===== src/rtl/popcount_sequencer_if.sv =====
// Start/done handshake bundle between the control unit (master) and the
// popcount sequencer (slave).
interface popcount_sequencer_if #(
    parameter int WIDTH = 16
);
    localparam int CW = $clog2(WIDTH + 1);

    logic             start;
    logic [WIDTH-1:0] data_in;
    logic             busy;
    logic             done;
    logic [CW-1:0]    count;

    modport master (output start, output data_in, input busy, input done, input count);
    modport slave  (input start, input data_in, output busy, output done, output count);
endinterface


===== src/rtl/popcount_sequencer.sv =====
// Multi-cycle population count: one nibble per cycle through a single 4-bit LUT.
// Optional macro POPCNT_EARLY_TERM_EN finishes as soon as the remaining operand bits are zero.
module lut_4 (
    input  logic [3:0] nib,
    output logic [2:0] cnt
);
    assign cnt = {2'b00, nib[0]} + {2'b00, nib[1]} + {2'b00, nib[2]} + {2'b00, nib[3]};
endmodule

// state | meaning
// IDLE  | waiting for start; count holds last result
// RUN   | one nibble counted per edge, LSB nibble first
// DONE  | one-cycle done pulse, then back to IDLE
module popcount_sequencer #(
    parameter int WIDTH = 16
) (
    input logic                 clk,
    input logic                 rst_n,
    popcount_sequencer_if.slave bus
);
    localparam int NIB = WIDTH / 4;
    localparam int CW  = $clog2(WIDTH + 1);
    localparam int IW  = (NIB > 1) ? $clog2(NIB) : 1;

    if ((WIDTH % 4) != 0 || WIDTH < 4) begin : g_bad_width
        $error("popcount_sequencer: WIDTH must be a multiple of 4 and >= 4");
    end

    typedef enum logic [1:0] {IDLE, RUN, DONE} state_t;

    state_t           state, state_nx;
    logic [WIDTH-1:0] sreg;
    logic [CW-1:0]    acc;
    logic [CW-1:0]    count_q;
    logic [IW-1:0]    idx;
    logic [2:0]       lut_cnt;
    logic [CW-1:0]    sum;
    logic             last;

    lut_4 u_lut (
        .nib (sreg[3:0]),
        .cnt (lut_cnt)
    );

    assign sum = acc + CW'(lut_cnt);

    always_comb begin
        last = (idx == IW'(NIB - 1));
`ifdef POPCNT_EARLY_TERM_EN
        // Remaining nibbles all zero: the total cannot change any more.
        last = last || ((sreg >> 4) == '0);
`else
        last = last || 1'b0;
`endif
    end

    always_ff @(posedge clk or negedge rst_n) begin
        if (!rst_n) state <= IDLE;
        else        state <= state_nx;
    end

    always_comb begin
        state_nx = state;
        case (state)
            IDLE:    if (bus.start) state_nx = RUN;
            RUN:     if (last)      state_nx = DONE;
            DONE:    state_nx = IDLE;
            default: state_nx = IDLE;
        endcase
    end

    always_ff @(posedge clk or negedge rst_n) begin
        if (!rst_n) begin
            sreg    <= '0;
            acc     <= '0;
            idx     <= '0;
            count_q <= '0;
        end else begin
            case (state)
                IDLE: begin
                    if (bus.start) begin
                        sreg    <= bus.data_in;
                        acc     <= '0;
                        idx     <= '0;
                        count_q <= '0;
                    end
                end
                RUN: begin
                    acc  <= sum;
                    sreg <= sreg >> 4;
                    idx  <= idx + IW'(1);
                    if (last) count_q <= sum;
                end
                default: ;
            endcase
        end
    end

    assign bus.busy  = (state == RUN);
    assign bus.done  = (state == DONE);
    assign bus.count = count_q;
endmodule


===== src/flat_wrapper.sv =====
// flat-port wrapper written by rule: the top's interface ports become plain ports
module popcount_sequencer_flat 
#(
    parameter int WIDTH = 16
)
  (clk, rst_n, bus_start, bus_data_in, bus_busy, bus_done, bus_count);
  popcount_sequencer_if #(.WIDTH(WIDTH)) bus_i ();
  input logic clk;
  input logic rst_n;
  input wire logic [$bits(bus_i.start)-1:0] bus_start;
  input wire logic [$bits(bus_i.data_in)-1:0] bus_data_in;
  output wire logic [$bits(bus_i.busy)-1:0] bus_busy;
  output wire logic [$bits(bus_i.done)-1:0] bus_done;
  output wire logic [$bits(bus_i.count)-1:0] bus_count;
  assign bus_i.start = bus_start;
  assign bus_i.data_in = bus_data_in;
  assign bus_busy = bus_i.busy;
  assign bus_done = bus_i.done;
  assign bus_count = bus_i.count;
  popcount_sequencer #(.WIDTH(WIDTH)) u_core (.clk(clk), .rst_n(rst_n), .bus(bus_i));
endmodule

===== config.mk =====
export PLATFORM = asap7
export DESIGN_NAME = popcount_sequencer_flat
export DESIGN_NICKNAME = d
export VERILOG_FILES = /design/src/rtl/popcount_sequencer_if.sv /design/src/rtl/popcount_sequencer.sv /design/src/flat_wrapper.sv
export SDC_FILE = /design/constraint.sdc
export NUM_CORES = 1
export LEC_CHECK = 0
export ABC_AREA = 1
export BUFFER_PORTS_ARGS = -buffer_cell BUFx2_ASAP7_75t_R
export CAP_MARGIN = 25
export CORE_MARGIN = 2
export CORE_UTILIZATION = 30
export CORNER = TC
export CTS_CLUSTER_DIAMETER = 25
export DETAILED_ROUTE_END_ITERATION = 10
export HOLD_SLACK_MARGIN = 8.0
export PLACE_DENSITY = 0.47
export REMOVE_ABC_BUFFERS = 1
export SLEW_MARGIN = 10
export SYNTH_ARGS = -nofsm -noshare
export SYNTH_HDL_FRONTEND = slang
export SYNTH_SLANG_ARGS = --single-unit

===== constraint.sdc =====
# times in ps, capacitances in fF
create_clock -name clk -period 900 [get_ports clk]
set_clock_uncertainty 15 [all_clocks]
set_input_delay 45 -clock clk [delete_from_list [all_inputs] [get_ports clk]]
set_output_delay 45 -clock clk [all_outputs]
set_load 5 [all_outputs]

# Word level (Yosys, flattened, before mapping)
# Cells that the tools add are included.
[op_classes] n_reduce_logical=5 muxes=11 eq_ne=5 addsub=5
[ops] cell="one-hot mux 16 bit (2 select lines)" count=1
[ops] cell="one-hot mux 5 bit (2 select lines)" count=2
[ops] cell="two-way mux 16 bit" count=1
[ops] cell="two-way mux 5 bit" count=2
[ops] cell="one-hot mux 2 bit (2 select lines)" count=2
[ops] cell="adder 3 x 1 -> 3 bit" count=2
[ops] cell="two-way mux 2 bit" count=3
[ops] cell="adder 5 x 3 -> 5 bit" count=1
[ops] cell="equality test 2 bit, second input constant" count=2
[ops] cell="AND reduction 2 bit" count=2
[ops] cell="AND reduction 3 bit" count=1
[ops] cell="adder 1 x 1 -> 2 bit" count=1
[ops] cell="adder 2 x 1 -> 2 bit, second input constant" count=1
[ops] cell="equality test 2 x 1 -> 1 bit, second input constant" count=1
[ops] cell="logical NOT 2 bit" count=1
[ops] cell="!= test 2 x 1 -> 1 bit, second input constant" count=1
[ops] cell="!= test 2 bit, second input constant" count=1
[ops] cell="nonzero test 2 bit" count=1
[word_totals] register_bits=30 output_inout_bits=7

# Depth between registers and ports, before layout
# Gate-level depths: netlist of run 1.
[logic_depth] word_depth=6 ltp_mapped=11 ltp_nobuf=11

# Cells and area by module
# From an unflattened synthesis of run 1, not the netlist that was laid out.
[hier_totals] hier_cells=165 area_unflattened_um2=23.780
[modules_own_cells] module="popcount_sequencer" cells_each=156 instances=1 area_each_um2=22.730 seq_area_each_um2=11.372
[modules_own_cells] module="lut_4" cells_each=9 instances=1 area_each_um2=1.050 seq_area_each_um2=0.000

# Worst setup path before layout of run 1
# OpenSTA, ideal clock, no wires.
[synth_timing] kind="register to register" start="register u_core.sreg[1]" end="register u_core.count_q[2] (netlist: u_core.bus.count[2])" path_slack_ps=499.7 required_ps=866.0 setup_ps=19.0 arrival_ps=366.3 path_stages_with_launch=11 cell_sequence="DFFASRHQNx1 > FAx1 > INVx2 > NOR2x2 > NAND2x1 > NAND2x1 > FAx1 > AO21x1 > AO21x1 > INVx1 > AO21x1"
[synth_via] elab_chain_cells=6
[synth_lines] element="start: declaration" line_no="popcount_sequencer.sv:32" rtl="logic [WIDTH-1:0] sreg;"
[synth_lines] element="start signal: assignment" line_no="popcount_sequencer.sv:82" rtl="sreg <= bus.data_in;"
[synth_lines] element="start signal: assignment" line_no="popcount_sequencer.sv:90" rtl="sreg <= sreg >> 4;"
[synth_lines] element="adder 1 x 1 -> 2 bit" line_no="popcount_sequencer.sv:7" rtl="assign cnt = {2'b00, nib[0]} + {2'b00, nib[1]} + {2'b00, nib[2]} + {2'b00, nib[3]};"
[synth_lines] element="adder 3 x 1 -> 3 bit (2 in series)" line_no="popcount_sequencer.sv:7"
[synth_lines] element="adder 5 x 3 -> 5 bit" line_no="popcount_sequencer.sv:45" rtl="assign sum = acc + CW'(lut_cnt);"
[synth_lines] element="two-way mux 5 bit" line_no="popcount_sequencer.sv:92" rtl="if (last) count_q <= sum;"
[synth_lines] element="one-hot mux 5 bit (2 select lines)" line_no="popcount_sequencer.sv:79" rtl="case (state)"
[synth_lines] element="end signal: assignment" line_no="popcount_sequencer.sv:92"
[synth_lines] element="end: declaration" line_no="popcount_sequencer.sv:34" rtl="logic [CW-1:0] count_q;"
# No other way between the ends. The select of a mux whose other input is x is not followed.
# A chain may end at the register's enable or synchronous reset.

# Worst setup path after layout of run 1
[layout_timing] start="register u_core.sreg[1]" end="register u_core.count_q[1] (netlist: u_core.bus.count[1])"
# Same word-level chain as after synthesis.

==> flow_metrics.py, run 1 <==
metrics = {
    "drt": {
        "vias": 1718,
        "via_per_inst": 5.596,
        "drt_iter0_markers": 21,
        "ant_nets": 0,
        "drt_first_pass_iters": 2,
        "finalWirelength_um": 479,
        "wl_per_cell_um": 1.560,
        "post-route-drc-count": 0,
    },
    "global_route": {
        "grt_max_degree": 31,
        "grt_pass1_wl_um": 779,
        "grt_util_m2_pct": 8.101,
        "grt.m4_usage_pct": 1.618,
        "use_m3_pct": 6.637,
        "top_usage_layer": "M2",
        "grt_pass1_vias": 1659,
        "grt_use_total_pct": 3.626,
        "grt_remaining_overflow": 0,
    },
    "cts": {
        "clock_path_buffers": 2,
        "clock_sinks": 30,
        "root_buffer": "BUFx2",
        "htreeDepth": 2,
        "cts_buffers": 5,
        "cts_setup_buffers": 0,
        "clkSlewWorstSetupHoldPaths_ps": 27,
        "clock_latency_ps": 49,
        "cts_tree": "built",
        "cts_resized": 0,
    },
    "layout": {
        "nets": 264,
        "fillers": 436,
        "n_antenna_cell": 0,
        "fin_cells": 307,
        "area_delta_synth_final_pct": 27.48,
        "drive_above_1_share_pct": 28.81,
        "multi_input_area_sq_um": 11.14,
        "regArea_sq_um": 11.37,
    },
    "floorplanning": {
        "core_area_sq_um": 77.45,
        "die_y_um": 13.02,
        "io-pin-count": 26,
        "chipWidth_um": 13.02,
        "dieArea_sq_um": 169.5,
        "rows": 32,
        "start_util_pct": 31.51,
    },
    "pwr": {
        "total_power_uw": 278.8,
        "vdd_drop_max_v": 0.001773,
        "seq_power_share_pct": 30.0,
        "p_int_uw": 141.4,
        "switchingPower_uw": 137.4,
        "pwr-share-comb_pct": 62.7,
        "swShare_pct": 49.29,
        "clockPowerShare_pct": 7.3,
        "p_leak_nw": 18.14,
        "powerDensity_mw_per_mm2": 8961,
    },
    "synth": {
        "synthArstFlopShare_pct": 100.0,
        "synthesis.area_sq_um": 24.41,
        "synth.avg_cell_area_sq_um": 0.1479,
        "synth_cell_type_count": 28,
        "synthCells": 165,
        "synth-seq-cells": 30,
        "synth_seq_area_share_pct": 46.59,
        "yosys_warnings": 1,
        "synth_ff_type": "DFFASRHQNx1",
    },
    "status": {
        "status": "complete, no violations",
    },
    "worst_setup_path": {
        "slowest_stage": "FAx1",
        "cp_data_required_time_ps": 918,
        "r2r_cells": 8,
        "worstPathCellList": "FAx1 > INVx2 > NOR2x2 > NAND2x1 > NAND2x1 > FAx1 > AND3x1 > AO21x2",
        "reg2reg_from": "u_core.sreg[1]",
        "path_class": "flop to flop",
        "cp_max_fo": 4,
        "cp-end-kind": "flop",
        "rr_endpoint": "u_core.bus.count[1]",
        "rrSetupSlack_ps": 472,
        "worstPathArrival_ps": 446,
        "critPathLaunchType": "flop",
        "cp_slowest_stage_delay_ps": 120,
    },
    "flow_run": {
        "drv_cap": 0,
    },
    "timing": {
        "setup_viol": 0,
        "fin_worst_hold_slack_ps": 13.94,
        "worstMarginPinSlew_ps": 142.0,
        "fin_tns_setup_ps": 0,
        "timing.final.crit_share_pct": 47.55,
        "fin_crit_ps": 428.0,
        "rsz0062_at_grt": "no",
        "finalHoldViolCount": 0,
        "finalMaxSlewViolations": 0,
        "max_freq_ghz": 2.337,
        "slew_headroom_pct": 55.63,
    },
    "worst_hold_path": {
        "hold_path.class": "input port to async pin",
    },
    "placement": {
        "placement.io_buffers": 25,
        "dpl.hpwl_um": 348.1,
        "finalWeightedCongestion": 0.5457,
        "post-place-cells": 279,
    },
}
[power groups by stage]
stage / logic (mW) / clock network [mW] / registers, mW
after floorplan: 0.153 / 0 / 0.0827
after global placement: 0.174 / 0 / 0.0850
after detailed placement: 0.173 / 0 / 0.0850
after CTS: 0.177 / 0.0211 / 0.0837
after global routing: 0.185 / 0.0225 / 0.0850
final: 0.175 / 0.0204 / 0.0835
[registers in the layout, summed over array words and instances, names as in the netlist]
name and cells:
u_core.acc 5, u_core.bus.count 5, u_core.idx 2, u_core.sreg 16, u_core.state 2
[cell type report]
class                           instances  area share (%)
Timing Repair Buffer                   47           11.06
Inverter                               30           4.733
Tie cell                               30           4.217
Multi-Input combinational cell         99           35.80
Clock buffer                            7           1.640
Tap cell                               64           5.998
Sequential cell                        30           36.55
[worst max-delay path by stage]
stage,start,end,slack (ps),cells after the start
2_1_floorplan,u_core.state[0],u_core.idx[1],488,5
6_report,u_core.sreg[1],u_core.bus.count[1],472,8
3_3_place_gp,u_core.sreg[1],u_core.bus.count[1],473,8
5_1_grt,u_core.sreg[1],u_core.bus.count[1],459,8
4_1_cts,u_core.sreg[1],u_core.bus.count[1],470,8
3_5_place_dp,u_core.sreg[1],u_core.bus.count[1],477,8
[logic make-up after synthesis]
family | Yosys count | synth area share, %
AND/OR/NAND/NOR | 41 | 16.25
AO/OA/AOI/OAI | 53 | 25.63
other | 1 | 0.1792
buffers and inverters | 35 | 7.587
adder cells (fa/ha/maj) | 2 | 1.673
XOR/XNOR | 3 | 2.091
flip-flops | 30 | 46.59
[routing by layer]
layer / wire length, um / up-vias
M1: - / 662
M2: 207 / 980
M3: 215 / 53
M4: 33 / 23
M5: 23 / 0
M6: 0 / 0
M7: 0 / -
[through the flow]
step | worst slack [ps] | utilization [%] | area (sq um)
after floorplan | 488.0 | - | 25.30
after global placement | 473.0 | 37.54 | 29.07
after detailed placement | 477.1 | 37.54 | 29.07
after CTS | 469.8 | 40.17 | 31.11
after global routing | 458.6 | 40.17 | 31.11
final | 472.0 | 40.17 | 31.11
[cells in the mapped netlist, types with 2 or more instances]
master | number | area (sq um)
INVx1 | 25 | 1.094
AO21x2 | 2 | 0.2041
DFFASRHQNx1 | 30 | 11.37
NAND2x1 | 13 | 1.137
AOI21x1 | 17 | 1.983
OR3x1 | 8 | 0.6998
FAx1 | 2 | 0.4082
XOR2x1 | 2 | 0.3499
BUFx2 | 4 | 0.2916
AND2x2 | 2 | 0.1750
OAI21x1 | 8 | 0.9331
AO21x1 | 8 | 0.6998
AOI22x1 | 11 | 1.604
AND3x1 | 2 | 0.1750
NOR2x2 | 3 | 0.4374
NOR2x1 | 10 | 0.8748
INVx2 | 3 | 0.1750
AO32x1 | 5 | 0.5832
[critical path, delay by kind of cell (launching register included)]
kind | cells | cell delay (ps)
buffers and inverters | 1 | 35
AND/OR/NAND/NOR | 4 | 92
AO/OA/AOI/OAI | 1 | 17
adder cells (fa/ha/maj) | 2 | 171
flip-flops | 1 | 80
[cell usage in the layout, fill, tap and decap left out, drive strengths merged]
cell and instances:
AO21 10, NAND3 1, OA21 1, AND2 3, TIEHI 30, AO32 5, NOR3 1, NAND2 13
AOI22 11, NOR2 13, INV 30, OA22 1, OAI21 8, AND3 2, FA 2, BUF 54
OR3 8, DFFASRHQN 30, XOR2 3, AOI21 17
[what timing repair did]
action / CTS / global route
endpoints found under the setup margin: 0 / 0
hold buffers: 21 / 0
hold endpoints to repair: 46 / 0
(Power assumes the default switching activity.)
==> run 2, diff against run 1 <==
- PLACE_DENSITY: 0.47 -> 0.49
- clock period: 900 -> 370 ps (I/O delays scaled with it)
==> run 2 against run 1 <==
  * Global-route usage increased by 0.24 points
  * Flip-flop and latch count unchanged
  * Critical path type unchanged
  * Largest cell class unchanged
  * Non-clock buffer count increased by 34
  * Count of clock-buffer cells in the layout unchanged
  * Largest power group unchanged
  * Via count increased by 4.8%
  * First-iteration DRC count decreased by 9.5%
  * Combinational power increased to 2.7 times the previous value
  * Critical endpoint is now u_core.bus.count[2]
  * Sequential power increased by 140%
==> flow_metrics.py, run 2 (synthesis results as in run 1) <==
metrics = {
    "layout": {
        "final_design_area_no_fill_sq_um": 33.78,
        "final_common_cell": "BUFx2",
        "drive_above_1_share_pct": 38.27,
        "largest_reg_flops": 16,
        "fillers": 454,
        "regMostFlops": "u_core.sreg",
        "nets": 298,
        "area_delta_synth_final_pct": 38.41,
        "n_antenna_cell": 0,
        "layout_common_cells": "BUFx2 (82), DFFASRHQNx1 (30), TIEHIx1 (30)",
        "fin_cells": 341,
        "finish.utilization_pct": 43.62,
    },
    "drt": {
        "drt_iter0_markers": 19,
        "wl_per_cell_um": 1.463,
        "ant_nets": 0,
        "drt_first_pass_iters": 2,
        "vias": 1801,
        "via_per_inst": 5.282,
        "post-route-drc-count": 0,
        "finalWirelength_um": 499,
    },
    "worst_hold_path": {
        "hold_path_startpoint": "bus_data_in[6]",
        "whs_endpoint": "u_core.sreg[6]",
        "hold_path.class": "input port to flop",
        "hold_depth": 5,
    },
    "pwr": {
        "switchingPower_uw": 344.6,
        "pwr-share-comb_pct": 65.0,
        "seq_power_share_pct": 28.0,
        "clockPowerShare_pct": 7.0,
        "p_leak_nw": 20.75,
        "swShare_pct": 47.98,
        "p_int_uw": 373.7,
        "vdd_drop_max_v": 0.003915,
        "powerDensity_mw_per_mm2": 21260,
        "total_power_uw": 718.3,
    },
    "worst_setup_path": {
        "cp-end-kind": "flop",
        "rrSetupSlack_ps": 11,
        "crit_buf_inv": 3,
        "crit_top_cell": "AO21x1",
        "crit_family": "adder cells",
        "cp_slowest_stage_delay_ps": 71,
        "rr_endpoint": "u_core.bus.count[2]",
        "reg2reg_from": "u_core.sreg[1]",
        "critPathLaunchType": "flop",
        "worstPathArrival_ps": 377,
        "r2r_cells": 10,
        "cp_max_fo": 4,
        "path_class": "flop to flop",
        "worstPathCellList": "FAx1 > BUFx3 > XOR2x1 > NOR2x2 > INVx2 > FAx1 > AO21x1 > AO21x1 > INVx1 > AO21x1",
        "slowest_stage": "DFFASRHQNx1",
        "cp_data_required_time_ps": 388,
    },
    "cts": {
        "root_buffer": "BUFx2",
        "clkSlewWorstSetupHoldPaths_ps": 26,
        "cts_buffers": 5,
        "cts_tree": "built",
        "htreeDepth": 2,
        "clock_latency_ps": 50,
        "clock_path_buffers": 2,
        "clock_sinks": 30,
    },
    "timing": {
        "fin_crit_ps": 358.7,
        "max_freq_ghz": 2.788,
        "layout_setup_ws_ps": 11.32,
        "finalHoldViolCount": 0,
        "rsz0062_at_grt": "yes",
        "worstMarginPinSlew_ps": 139.8,
        "fin_tns_setup_ps": 0,
        "slew_headroom_pct": 56.32,
        "finalMaxSlewViolations": 0,
        "setup_viol": 0,
        "timing.final.crit_share_pct": 96.94,
        "fin_worst_hold_slack_ps": 9.549,
    },
    "floorplanning": {
        "core_area_sq_um": 77.45,
        "die_y_um": 13.02,
        "dieArea_sq_um": 169.5,
        "io-pin-count": 26,
        "rows": 32,
        "start_util_pct": 31.51,
        "chipWidth_um": 13.02,
    },
    "placement": {
        "pre_cts_slack_ps": -41.53,
        "finalWeightedCongestion": 0.5389,
        "placed_cell_area_sq_um": 29.42,
        "dpl.hpwl_um": 348.2,
        "post-place-cells": 283,
        "placement.io_buffers": 25,
    },
    "flow_run": {
        "drv_cap": 0,
    },
    "global_route": {
        "grt_max_degree": 31,
        "grt_remaining_overflow": 0,
        "grt_pass1_vias": 1775,
        "grt_pass1_wl_um": 837,
        "grt_use_total_pct": 3.867,
    },
    "status": {
        "status": "complete, no violations",
    },
}
[run 2: cell count changes in the layout (fill, tap and decap cells not counted)]
cell,previous run,this run
NAND2x2,0,2
BUFx3,1,6
NAND2x1,13,11
BUFx2,53,82
[run 2: timing repair]
action / CTS / global route
hold endpoints to repair: 47 / 3
endpoints found under the setup margin: 8 / 3
pin swaps: 1 / 4
setup buffers: 1 / 0
hold buffers: 47 / 3
resized for setup: 0 / 2
[run 2: tightest hold or removal path, cell delays in order]
cell and delay [ps]:
BUFx2 15, BUFx2 17, BUFx2 19, AOI21x1 12, AOI22x1 9
[run 2: how the worst max path moves through the flow]
| stage | from | end | slack [ps] | cells past startpoint |
|---|---|---|---|---|
| after floorplan | u_core.state[0] | u_core.idx[1] | -42 | 5 |
| after global placement | u_core.sreg[1] | u_core.bus.count[3] | -41 | 9 |
| after detailed placement | u_core.sreg[1] | u_core.bus.count[3] | -42 | 9 |
| after CTS | u_core.sreg[0] | u_core.bus.count[2] | 8 | 11 |
| after global routing | u_core.sreg[1] | u_core.bus.count[2] | -4 | 10 |
| final | u_core.sreg[1] | u_core.bus.count[2] | 11 | 10 |
[run 2: power by group through the flow]
| stage | Clock, mW | Sequential [mW] | Combinational, mW |
|---|---|---|---|
| 2_1_floorplan | 0 | 0.201 | 0.373 |
| 3_3_place_gp | 0 | 0.204 | 0.433 |
| 3_5_place_dp | 0 | 0.204 | 0.433 |
| 4_1_cts | 0.0521 | 0.201 | 0.465 |
| 5_1_grt | 0.0553 | 0.205 | 0.495 |
| 6_report | 0.0504 | 0.201 | 0.467 |
[run 2: cell type report]
| type | count | area (sq um) | area share (%) |
|---|---|---|---|
| Inverter | 30 | 1.473 | 4.359 |
| Multi-Input combinational cell | 99 | 11.26 | 33.32 |
| Tie cell | 30 | 1.312 | 3.884 |
| Timing Repair Buffer | 81 | 5.992 | 17.74 |
| Tap cell | 64 | 1.866 | 5.524 |
| Clock buffer | 7 | 0.5103 | 1.511 |
| Sequential cell | 30 | 11.37 | 33.66 |
[run 2: layer usage]
| metal | part of all wire [%] | GRT usage, % | vias up | routed length, um |
|---|---|---|---|---|
| M1 | - | - | 731 | - |
| M2 | 40 | 8.193 | 981 | 199 |
| M3 | 49 | 7.649 | 58 | 243 |
| M4 | 5.8 | 1.713 | 27 | 29 |
| M5 | 5.2 | 1.316 | 4 | 26 |
| M6 | 0 | 0 | 0 | 0 |
| M7 | 0 | 0 | - | 0 |
==> run 3, diff against run 2 <==
- CELL_PAD_IN_SITES_DETAIL_PLACEMENT: default -> 1
- CELL_PAD_IN_SITES_GLOBAL_PLACEMENT: default -> 1
- CTS_CLUSTER_SIZE: default -> 24
- PLACE_DENSITY: 0.49 -> 0.57
==> run 3 against run 2 <==
  * Flip-flop and latch count did not move
  * Sequential share of layout area decreased by 0.82 points
  * Hold slack improved by 5.3 ps
  * Global-route usage rose by 0.21 points
  * First-iteration DRC count increased by 130%
  * Wire length grew 6.6%
  * Register-to-register slack got worse by 2 ps
==> flow_metrics.py, run 3 (synthesis results as in run 1) <==
metrics = {
    "worst_setup_path": {
        "cp_max_fo": 4,
        "cp-end-kind": "flop",
        "crit_family": "adder cells",
        "critPathLaunchType": "flop",
        "cp_slowest_stage_delay_ps": 71,
        "reg2reg_from": "u_core.sreg[0]",
        "crit_top_cell": "AO21x1",
        "path_class": "flop to flop",
        "rrSetupSlack_ps": 10,
        "r2r_cells": 10,
        "crit_start": "u_core.sreg[0]",
        "worstPathCellList": "FAx1 > BUFx3 > XOR2x1 > NOR2x2 > INVx2 > FAx1 > AO21x1 > AO21x1 > INVx1 > AO21x1",
        "crit_buf_inv": 3,
        "slowest_stage": "DFFASRHQNx1",
        "worstPathArrival_ps": 380,
        "rr_endpoint": "u_core.bus.count[2]",
        "cp_data_required_time_ps": 390,
    },
    "timing": {
        "max_freq_ghz": 2.775,
        "fin_worst_hold_slack_ps": 14.85,
        "setup_viol": 0,
        "finalMaxSlewViolations": 0,
        "worstMarginPinSlew_ps": 133.5,
        "finalHoldViolCount": 0,
        "slew_headroom_pct": 58.27,
        "fin_crit_ps": 360.4,
        "rsz0062_at_grt": "yes",
        "fin_tns_setup_ps": 0,
        "timing.final.crit_share_pct": 97.39,
    },
    "cts": {
        "clkSlewWorstSetupHoldPaths_ps": 30,
        "root_buffer": "BUFx2",
        "cts_buffers": 5,
        "cts_tree": "built",
        "htreeDepth": 2,
        "clock_latency_ps": 50,
        "clock_sinks": 30,
        "clock_path_buffers": 2,
    },
    "placement": {
        "finalWeightedCongestion": 0.5259,
        "placed_cell_area_sq_um": 29.42,
        "dpl.hpwl_um": 364.4,
        "placement.io_buffers": 25,
    },
    "layout": {
        "drive_above_1_share_pct": 39.72,
        "final_design_area_no_fill_sq_um": 34.63,
        "final_common_cell": "BUFx2",
        "n_antenna_cell": 0,
        "area_delta_synth_final_pct": 41.88,
        "layout_common_cells": "BUFx2 (82), DFFASRHQNx1 (30), TIEHIx1 (30)",
        "nets": 302,
        "regMostFlops": "u_core.sreg",
        "largest_reg_flops": 16,
    },
    "pwr": {
        "p_leak_nw": 21.83,
        "total_power_uw": 770.1,
        "vdd_drop_max_v": 0.004398,
        "powerDensity_mw_per_mm2": 22240,
    },
    "worst_hold_path": {
        "hold_path.class": "input port to flop",
        "whs_endpoint": "u_core.sreg[14]",
        "hold_depth": 4,
        "hold_path_startpoint": "bus_start",
    },
    "global_route": {
        "grt_use_total_pct": 4.082,
        "grt_max_degree": 31,
        "grt_remaining_overflow": 0,
        "grt_pass1_vias": 1836,
        "grt_pass1_wl_um": 890,
    },
    "floorplanning": {
        "dieArea_sq_um": 169.5,
        "start_util_pct": 31.51,
        "io-pin-count": 26,
        "core_area_sq_um": 77.45,
        "die_y_um": 13.02,
        "rows": 32,
        "chipWidth_um": 13.02,
    },
    "flow_run": {
        "drv_cap": 0,
    },
    "drt": {
        "drt_first_pass_iters": 3,
        "drt_iter0_markers": 43,
        "post-route-drc-count": 0,
        "vias": 1877,
        "via_per_inst": 5.425,
        "wl_per_cell_um": 1.538,
        "finalWirelength_um": 532,
        "ant_nets": 0,
    },
    "status": {
        "status": "complete, no violations",
    },
}
[run 3: cell count changes in the layout (fill, tap and decap cells not counted), sizes merged]
cell  previous run  this run
BUF             88        93
[run 3: worst register-to-register path: stages, from the launching register on]
cell         delay (ps)
DFFASRHQNx1          71
FAx1                 55
BUFx3                31
XOR2x1               31
NOR2x2               23
INVx2                17
FAx1                 24
AO21x1               28
AO21x1               22
INVx1                11
AO21x1               18
[run 3: how the worst max path moves through the flow]
stage / to / cells after the start
3_5_place_dp: u_core.bus.count[1] / 8
6_report: u_core.bus.count[2] / 10
3_3_place_gp: u_core.acc[2] / 10
2_1_floorplan: u_core.idx[1] / 5
5_1_grt: u_core.bus.count[2] / 10
4_1_cts: u_core.bus.count[1] / 9
[run 3: final cells by class]
class                           count  area [sq um]
Fill cell                         541         42.82
Multi-Input combinational cell     99         11.39
Sequential cell                    30         11.37
Timing Repair Buffer               85         6.313
Tap cell                           64         1.866
Inverter                           30         1.487
Tie cell                           30         1.312
Clock buffer                        8        0.8894
[run 3: metal layers]
metal | GRT usage [%] | routed length (um) | vias up
M1 | - | - | 738
M2 | 9.017 | 213 | 1063
M3 | 7.703 | 256 | 51
M4 | 1.951 | 37 | 25
M5 | 1.316 | 24 | 0
M6 | 0 | 0 | 0
M7 | 0 | 0 | -
[run 3: where the power goes]
part | switching (mW) | internal [mW] | total (mW) | leakage [nW]
clock | 0.0336 | 0.0407 | 0.0743 | 1.06
combinational | 0.282 | 0.212 | 0.494 | 15.7
sequential | 0.0436 | 0.159 | 0.202 | 5.06
[run 3: timing repair]
| action | CTS | global route |
|---|---|---|
| endpoints found under the setup margin | 9 | 7 |
| pin swaps | 1 | 9 |
| gates resized for setup | 0 | 4 |
| gates cloned | 0 | 0 |
| hold buffers | 52 | 0 |
| endpoints found under the hold margin | 47 | 0 |
| setup buffers | 1 | 2 |
[run 3: per-stage QoR]
step	std cells	utilization, %	worst slack, ps
floorplan	189	-	-41.97
global placement	283	37.99	-46.15
detailed placement	283	37.99	-50.40
CTS	344	44.15	1.757
global route	346	44.71	-7.136
finish	346	44.71	9.646
